### src/rtl/uart_baud_pkg.sv
// Shared rate-select codes and default preset divisors for the UART baud path.
package uart_baud_pkg;

    localparam logic [1:0] RATE_SEL_0      = 2'b00;
    localparam logic [1:0] RATE_SEL_1      = 2'b01;
    localparam logic [1:0] RATE_SEL_2      = 2'b10;
    localparam logic [1:0] RATE_SEL_CUSTOM = 2'b11;

    // Os period is divisor+1 clocks; the TX/RX FSMs assume these same defaults.
    localparam int DEF_RATE0_DIV  = 31;
    localparam int DEF_RATE1_DIV  = 15;
    localparam int DEF_RATE2_DIV  = 7;
    localparam int DEF_OVERSAMPLE = 16;
    localparam int DEF_DIV_W      = 16;

endpackage

### src/rtl/baud_prescaler.sv
// Divide-by-(div+1) prescaler: counts enabled clocks and emits a registered
// single-cycle tick on the clock where the count reaches the divisor.
module baud_prescaler #(
    parameter int DIV_W = 16
) (
    input  logic             i_clk,
    input  logic             i_rst,
    input  logic             i_clr,
    input  logic             i_en,
    input  logic [DIV_W-1:0] i_div,
    output logic             o_fire,
    output logic             o_tick
);

    logic [DIV_W-1:0] r_cnt;
    logic             r_tick;
    logic             w_at_div;

    // Compare before increment, so the maximum divisor never wraps the counter.
    assign w_at_div = (r_cnt == i_div);
    assign o_fire   = i_en && !i_clr && w_at_div;
    assign o_tick   = r_tick;

    always_ff @(posedge i_clk) begin
        if (i_rst) begin
            r_cnt  <= '0;
            r_tick <= 1'b0;
        end else if (i_clr) begin
            r_cnt  <= '0;
            r_tick <= 1'b0;
        end else if (i_en) begin
            if (w_at_div) begin
                r_cnt  <= '0;
                r_tick <= 1'b1;
            end else begin
                r_cnt  <= r_cnt + DIV_W'(1);
                r_tick <= 1'b0;
            end
        end else begin
            r_tick <= 1'b0;
        end
    end

endmodule

### src/rtl/baud_tick_gen.sv
// Programmable baud tick generator: oversampling tick, mid-bit strobe and
// bit-rate tick from a preset or custom divisor, with enable and RX resync.
module baud_tick_gen
    import uart_baud_pkg::*;
#(
    parameter int DIV_W      = DEF_DIV_W,
    parameter int OVERSAMPLE = DEF_OVERSAMPLE,
    parameter int RATE0_DIV  = DEF_RATE0_DIV,
    parameter int RATE1_DIV  = DEF_RATE1_DIV,
    parameter int RATE2_DIV  = DEF_RATE2_DIV
) (
    input  logic             i_clk,
    input  logic             i_rst,
    input  logic             i_en,
    input  logic             i_cfg_load,
    input  logic [1:0]       i_cfg_sel,
    input  logic [DIV_W-1:0] i_cfg_div,
    input  logic             i_resync,
    output logic             o_os_tick,
    output logic             o_mid_tick,
    output logic             o_tx_tick,
    output logic [DIV_W-1:0] o_div_cur
);

    localparam int OS_W = (OVERSAMPLE > 2) ? $clog2(OVERSAMPLE) : 1;

    localparam logic [DIV_W-1:0] P_RATE0 = DIV_W'(RATE0_DIV);
    localparam logic [DIV_W-1:0] P_RATE1 = DIV_W'(RATE1_DIV);
    localparam logic [DIV_W-1:0] P_RATE2 = DIV_W'(RATE2_DIV);

    localparam logic [OS_W-1:0] OS_LAST = OS_W'(OVERSAMPLE - 1);
    localparam logic [OS_W-1:0] OS_MID  = OS_W'(OVERSAMPLE / 2 - 1);

    // A preset that does not fit the divisor register is a configuration bug.
    if ((longint'(RATE0_DIV) >> DIV_W) != 0 || RATE0_DIV < 0) begin : g_bad_rate0
        $error("baud_tick_gen: RATE0_DIV does not fit in DIV_W bits");
    end
    if ((longint'(RATE1_DIV) >> DIV_W) != 0 || RATE1_DIV < 0) begin : g_bad_rate1
        $error("baud_tick_gen: RATE1_DIV does not fit in DIV_W bits");
    end
    if ((longint'(RATE2_DIV) >> DIV_W) != 0 || RATE2_DIV < 0) begin : g_bad_rate2
        $error("baud_tick_gen: RATE2_DIV does not fit in DIV_W bits");
    end
    if (OVERSAMPLE < 4 || (OVERSAMPLE % 2) != 0) begin : g_bad_os
        $error("baud_tick_gen: OVERSAMPLE must be even and at least 4");
    end

    logic [DIV_W-1:0] r_div;
    logic [OS_W-1:0]  r_os_cnt;
    logic             r_mid_tick;
    logic             r_tx_tick;

    logic [DIV_W-1:0] w_sel_div;
    logic             w_clr;
    logic             w_fire;
    logic             w_os_tick;

    always_comb begin
        w_sel_div = P_RATE0;
        case (i_cfg_sel)
            RATE_SEL_0:      w_sel_div = P_RATE0;
            RATE_SEL_1:      w_sel_div = P_RATE1;
            RATE_SEL_2:      w_sel_div = P_RATE2;
            RATE_SEL_CUSTOM: w_sel_div = i_cfg_div;
            default:         w_sel_div = P_RATE0;
        endcase
    end

    // Load and resync both restart the bit phase; load also swaps the divisor.
    assign w_clr = i_cfg_load || i_resync;

    baud_prescaler #(
        .DIV_W (DIV_W)
    ) u_prescaler (
        .i_clk  (i_clk),
        .i_rst  (i_rst),
        .i_clr  (w_clr),
        .i_en   (i_en),
        .i_div  (r_div),
        .o_fire (w_fire),
        .o_tick (w_os_tick)
    );

    // Mid/tx decode the pre-advance os count so they line up with the os tick.
    always_ff @(posedge i_clk) begin
        if (i_rst) begin
            r_div      <= P_RATE0;
            r_os_cnt   <= '0;
            r_mid_tick <= 1'b0;
            r_tx_tick  <= 1'b0;
        end else begin
            r_mid_tick <= 1'b0;
            r_tx_tick  <= 1'b0;
            if (i_cfg_load) begin
                r_div    <= w_sel_div;
                r_os_cnt <= '0;
            end else if (i_resync) begin
                r_os_cnt <= '0;
            end else if (w_fire) begin
                r_os_cnt   <= (r_os_cnt == OS_LAST) ? '0 : r_os_cnt + OS_W'(1);
                r_tx_tick  <= (r_os_cnt == OS_LAST);
                r_mid_tick <= (r_os_cnt == OS_MID);
            end
        end
    end

    assign o_os_tick  = w_os_tick;
    assign o_mid_tick = r_mid_tick;
    assign o_tx_tick  = r_tx_tick;
    assign o_div_cur  = r_div;

endmodule

### config.mk
export PLATFORM = ihp-sg13g2
export DESIGN_NAME = baud_tick_gen
export DESIGN_NICKNAME = d
export VERILOG_FILES = /design/src/rtl/uart_baud_pkg.sv /design/src/rtl/baud_prescaler.sv /design/src/rtl/baud_tick_gen.sv
export SDC_FILE = /design/constraint.sdc
export NUM_CORES = 1
export LEC_CHECK = 0
export BUFFER_PORTS_ARGS = -buffer_cell sg13g2_buf_2
export CAP_MARGIN = 20
export CORE_MARGIN = 35
export CORE_UTILIZATION = 40
export DETAILED_ROUTE_END_ITERATION = 8
export PLACE_DENSITY_LB_ADDON = 0.1
export SYNTH_ARGS = -nofsm -noshare
export SYNTH_HDL_FRONTEND = slang
export SYNTH_SLANG_ARGS = --single-unit
export TNS_END_PERCENT = 50
### constraint.sdc
create_clock -name i_clk -period 1.25 [get_ports i_clk]
set_input_delay 0.0625 -clock i_clk [delete_from_list [all_inputs] [get_ports i_clk]]
set_output_delay 0.0625 -clock i_clk [all_outputs]
set_load 0.02 [all_outputs]
==> metrics.txt <==
setup TNS 0 ps; min Tclk post-route 1194 ps; Rows 24; cell with the most instances after synthesis dfrbpq_1; crit path cell chain xor2_1 -> nor4_2 -> and3_2 -> nand4_1 -> mux2_1; H-tree depth 3; Worst EP required approximately 1400 ps; routed wl Metal3 approximately 3 mm; Clock Latency Late Sink approximately 220 ps; fin worst setup slack between 50 and 60 ps; pre-CTS setup slack -3.841 ps; number of vias per cell 5.150; CTS root buf buf_4; commonest cells in the netlist dfrbpq_1, nor2_1, xor2_1; CTS Sinks 39; initial antenna violation count 0; clock network power share about 23%; Post-Synthesis Cells 193; Internal Power around 2 mW; Worst Setup Start Kind flip-flop; Synth Area per Inst 18.22 um2; fin crit share a little over nine tenths; n_taps 0; critical path depth 5; Die Y 163.8 um; wire length on Metal4 slightly below 60 um; Ports 42; first-pass GRT wire length 10.76 mm; Comb power frac ~5.2%; Net Sw Frac around 15%; CTS Buf Count 9; top-area cell type share of the netlist area between 50% and 60%; Top FF cell, synth dfrbpq_1; WP data arrival around 1300 ps; Worst Clk Skew ~6.9 ps; DP HPWL 5.901 mm; fmax between 800 and 900 MHz; Max-Cap Viols 0; reg2reg setup slack 60 ps; HP Start i_cfg_div[12]; FF-to-FF End r_os_cnt[3]; Worst-path clk slew 40 ps; post-route ant nets 0; Post-Synthesis Cell Area 0.003516 mm2; max-fanout violation count 0; clk buf depth 2; net load switching power roughly 0.35 mW; critical path class flip-flop to flip-flop; Worst Reg-to-Reg Cells 5; GP Congestion between 0.4 and 0.5; layout net count approximately 320; pins over their slew limit 0; Post-Route WL around 7.2 mm; Yosys cell types 26; critical path's largest stage delay ~210 ps; wire length per cell 24.50 um; crit path max fanout 4; Detailed Route Iter0 Violations 54; top cells by area, synth dfrbpq_1, xor2_1, nor2_1; sequential share of power between 70% and 80%; Relative slew margins roughly nine tenths; area grow syn2layout 25.44%; register area share after synthesis between 50% and 60%; worst reg2reg path startpoint u_prescaler.r_cnt[6]; crit end category flip-flop; Fin. Hold Viols 0; final setup violation count 0; # fillers a little over 500; Hold Slack 32.27 ps; outcome finished, final reports clean; CTS tree done; Top Family by Delay on Critical Path simple AND/OR/NAND/NOR gates; die area roughly 0.027 mm2; FF+latch count, synth 39; Initial Util 41.41%; RSZ-0062 raised after global routing yes; core area 0.008491 mm2; first-pass iteration count of the detailed router 4; worst slew pin tran approximately 220 ps; PD cells about 530 mW/mm2; sum of buffers and inverters on the critical path 0; Peak VDD IR about 4.2 mV; vias in the first global route roughly 1600; DRC 0; diodes inserted 0; Util after Layout 51.94%; Min-Delay Path Depth 3; area leader, netlist dfrbpq_1; wl on Metal2 between 4 and 5 mm; number of buffers added on ports around 40; endpoint of the worst hold-timing path o_div_cur[12]; vias after detailed routing 1514; Hold Crit Class primary input to flip-flop; GRT Util Overall 3.768%; die width about 160 um; slowest library cell on the worst path dfrbpq_1; total power 2.356 mW; Remaining Overflow, GRT 0; Leak 265.1 nW; Ys Warns 1; share of cells above drive strength 1 between 20% and 30%; largest net degree at the start of global routing 9
state kept, by name, indices dropped and copies added (netlist names):
name,cells
r_os_cnt,4
o_div_cur,16
o_tx_tick,1
u_prescaler.r_cnt,16
o_mid_tick,1
u_prescaler.o_tick,1
through the flow:
| stage | cells | area, um2 |
|---|---|---|
| floorplan | 231 | 3792 |
| global placement | 281 | 4229 |
| detailed placement | 281 | 4229 |
| CTS | 292 | 4389 |
| global route | 294 | 4411 |
| finish | 294 | 4411 |
worst register-to-register path, stage delays in order (launching register included):
cell and delay (ps):
dfrbpq_1 210, xor2_1 120, nor4_2 190, and3_2 200
nand4_1 170, mux2_1 170
cell type report:
cell class	instances	area, um2	share of cell area, %
inverter	4	21.77	0.4936
clock buffer	9	130.6	2.962
sequential	39	1914	43.40
multi-input combinational	141	1522	34.51
clock inverter	1	5.443	0.1234
tie	39	283.0	6.417
timing repair buffer	61	533.4	12.09
layer usage:
layer   vias up  track usage, %  part of all wire, %
Metal5        -               0                    0
Metal4        0               0                 0.81
Metal3        9           5.857                   43
Metal2      656           9.622                   56
Metal1      849               -                    -
kinds of logic (layout without fill, tap and decap cells):
| logic type | after synthesis | in the layout | synth area share [%] |
|---|---|---|---|
| xor gates and xnor gates | 32 | 32 | 13.21 |
| muxes | 3 | 3 | 1.548 |
| other | 1 | 39 | 0.2064 |
| buffers and inverters | 12 | 75 | 2.374 |
| AOI/OAI and AO/OA | 19 | 19 | 5.458 |
| DFF | 39 | 39 | 54.34 |
| and+or+nand+nor | 87 | 87 | 22.86 |
cell usage in the layout, fill, tap and decap left out, types with 5 or more instances in the layout:
master and instances:
buf_2 45, tiehi 39, dfrbpq_1 37, nor2_1 35, xor2_1 26, buf_1 15
a22oi_1 11, nand3_1 11, nand2b_1 9, buf_4 9, o21ai_1 7, nand2_1 6
xnor2_1 6, nand4_1 6, inv_1 5
power groups by stage:
| stage | clock network [mW] | registers [mW] | logic [mW] |
|---|---|---|---|
| final | 0.540 | 1.69 | 0.123 |
| after global routing | 0.610 | 1.69 | 0.138 |
| after floorplan | 0 | 1.72 | 0.0591 |
| after global placement | 0 | 1.71 | 0.120 |
| after CTS | 0.562 | 1.69 | 0.123 |
| after detailed placement | 0 | 1.71 | 0.120 |
what timing repair did:
action	4_1_cts	5_1_grt
gates resized for setup	1	4
hold buffers	1	0
hold endpoints to repair	1	0
setup endpoints to repair	1	16
pin swaps	0	9
setup buffers	0	2
worst max path at each step:
stage	slack (ps)	start	end
floorplan	90	o_div_cur[11]	r_os_cnt[3]
global placement	20	u_prescaler.r_cnt[5]	r_os_cnt[3]
detailed placement	-4	u_prescaler.r_cnt[5]	r_os_cnt[3]
CTS	10	u_prescaler.r_cnt[11]	r_os_cnt[3]
global route	-20	u_prescaler.r_cnt[6]	r_os_cnt[3]
finish	60	u_prescaler.r_cnt[6]	r_os_cnt[3]
No activity file was read; power rests on OpenSTA's default activity.
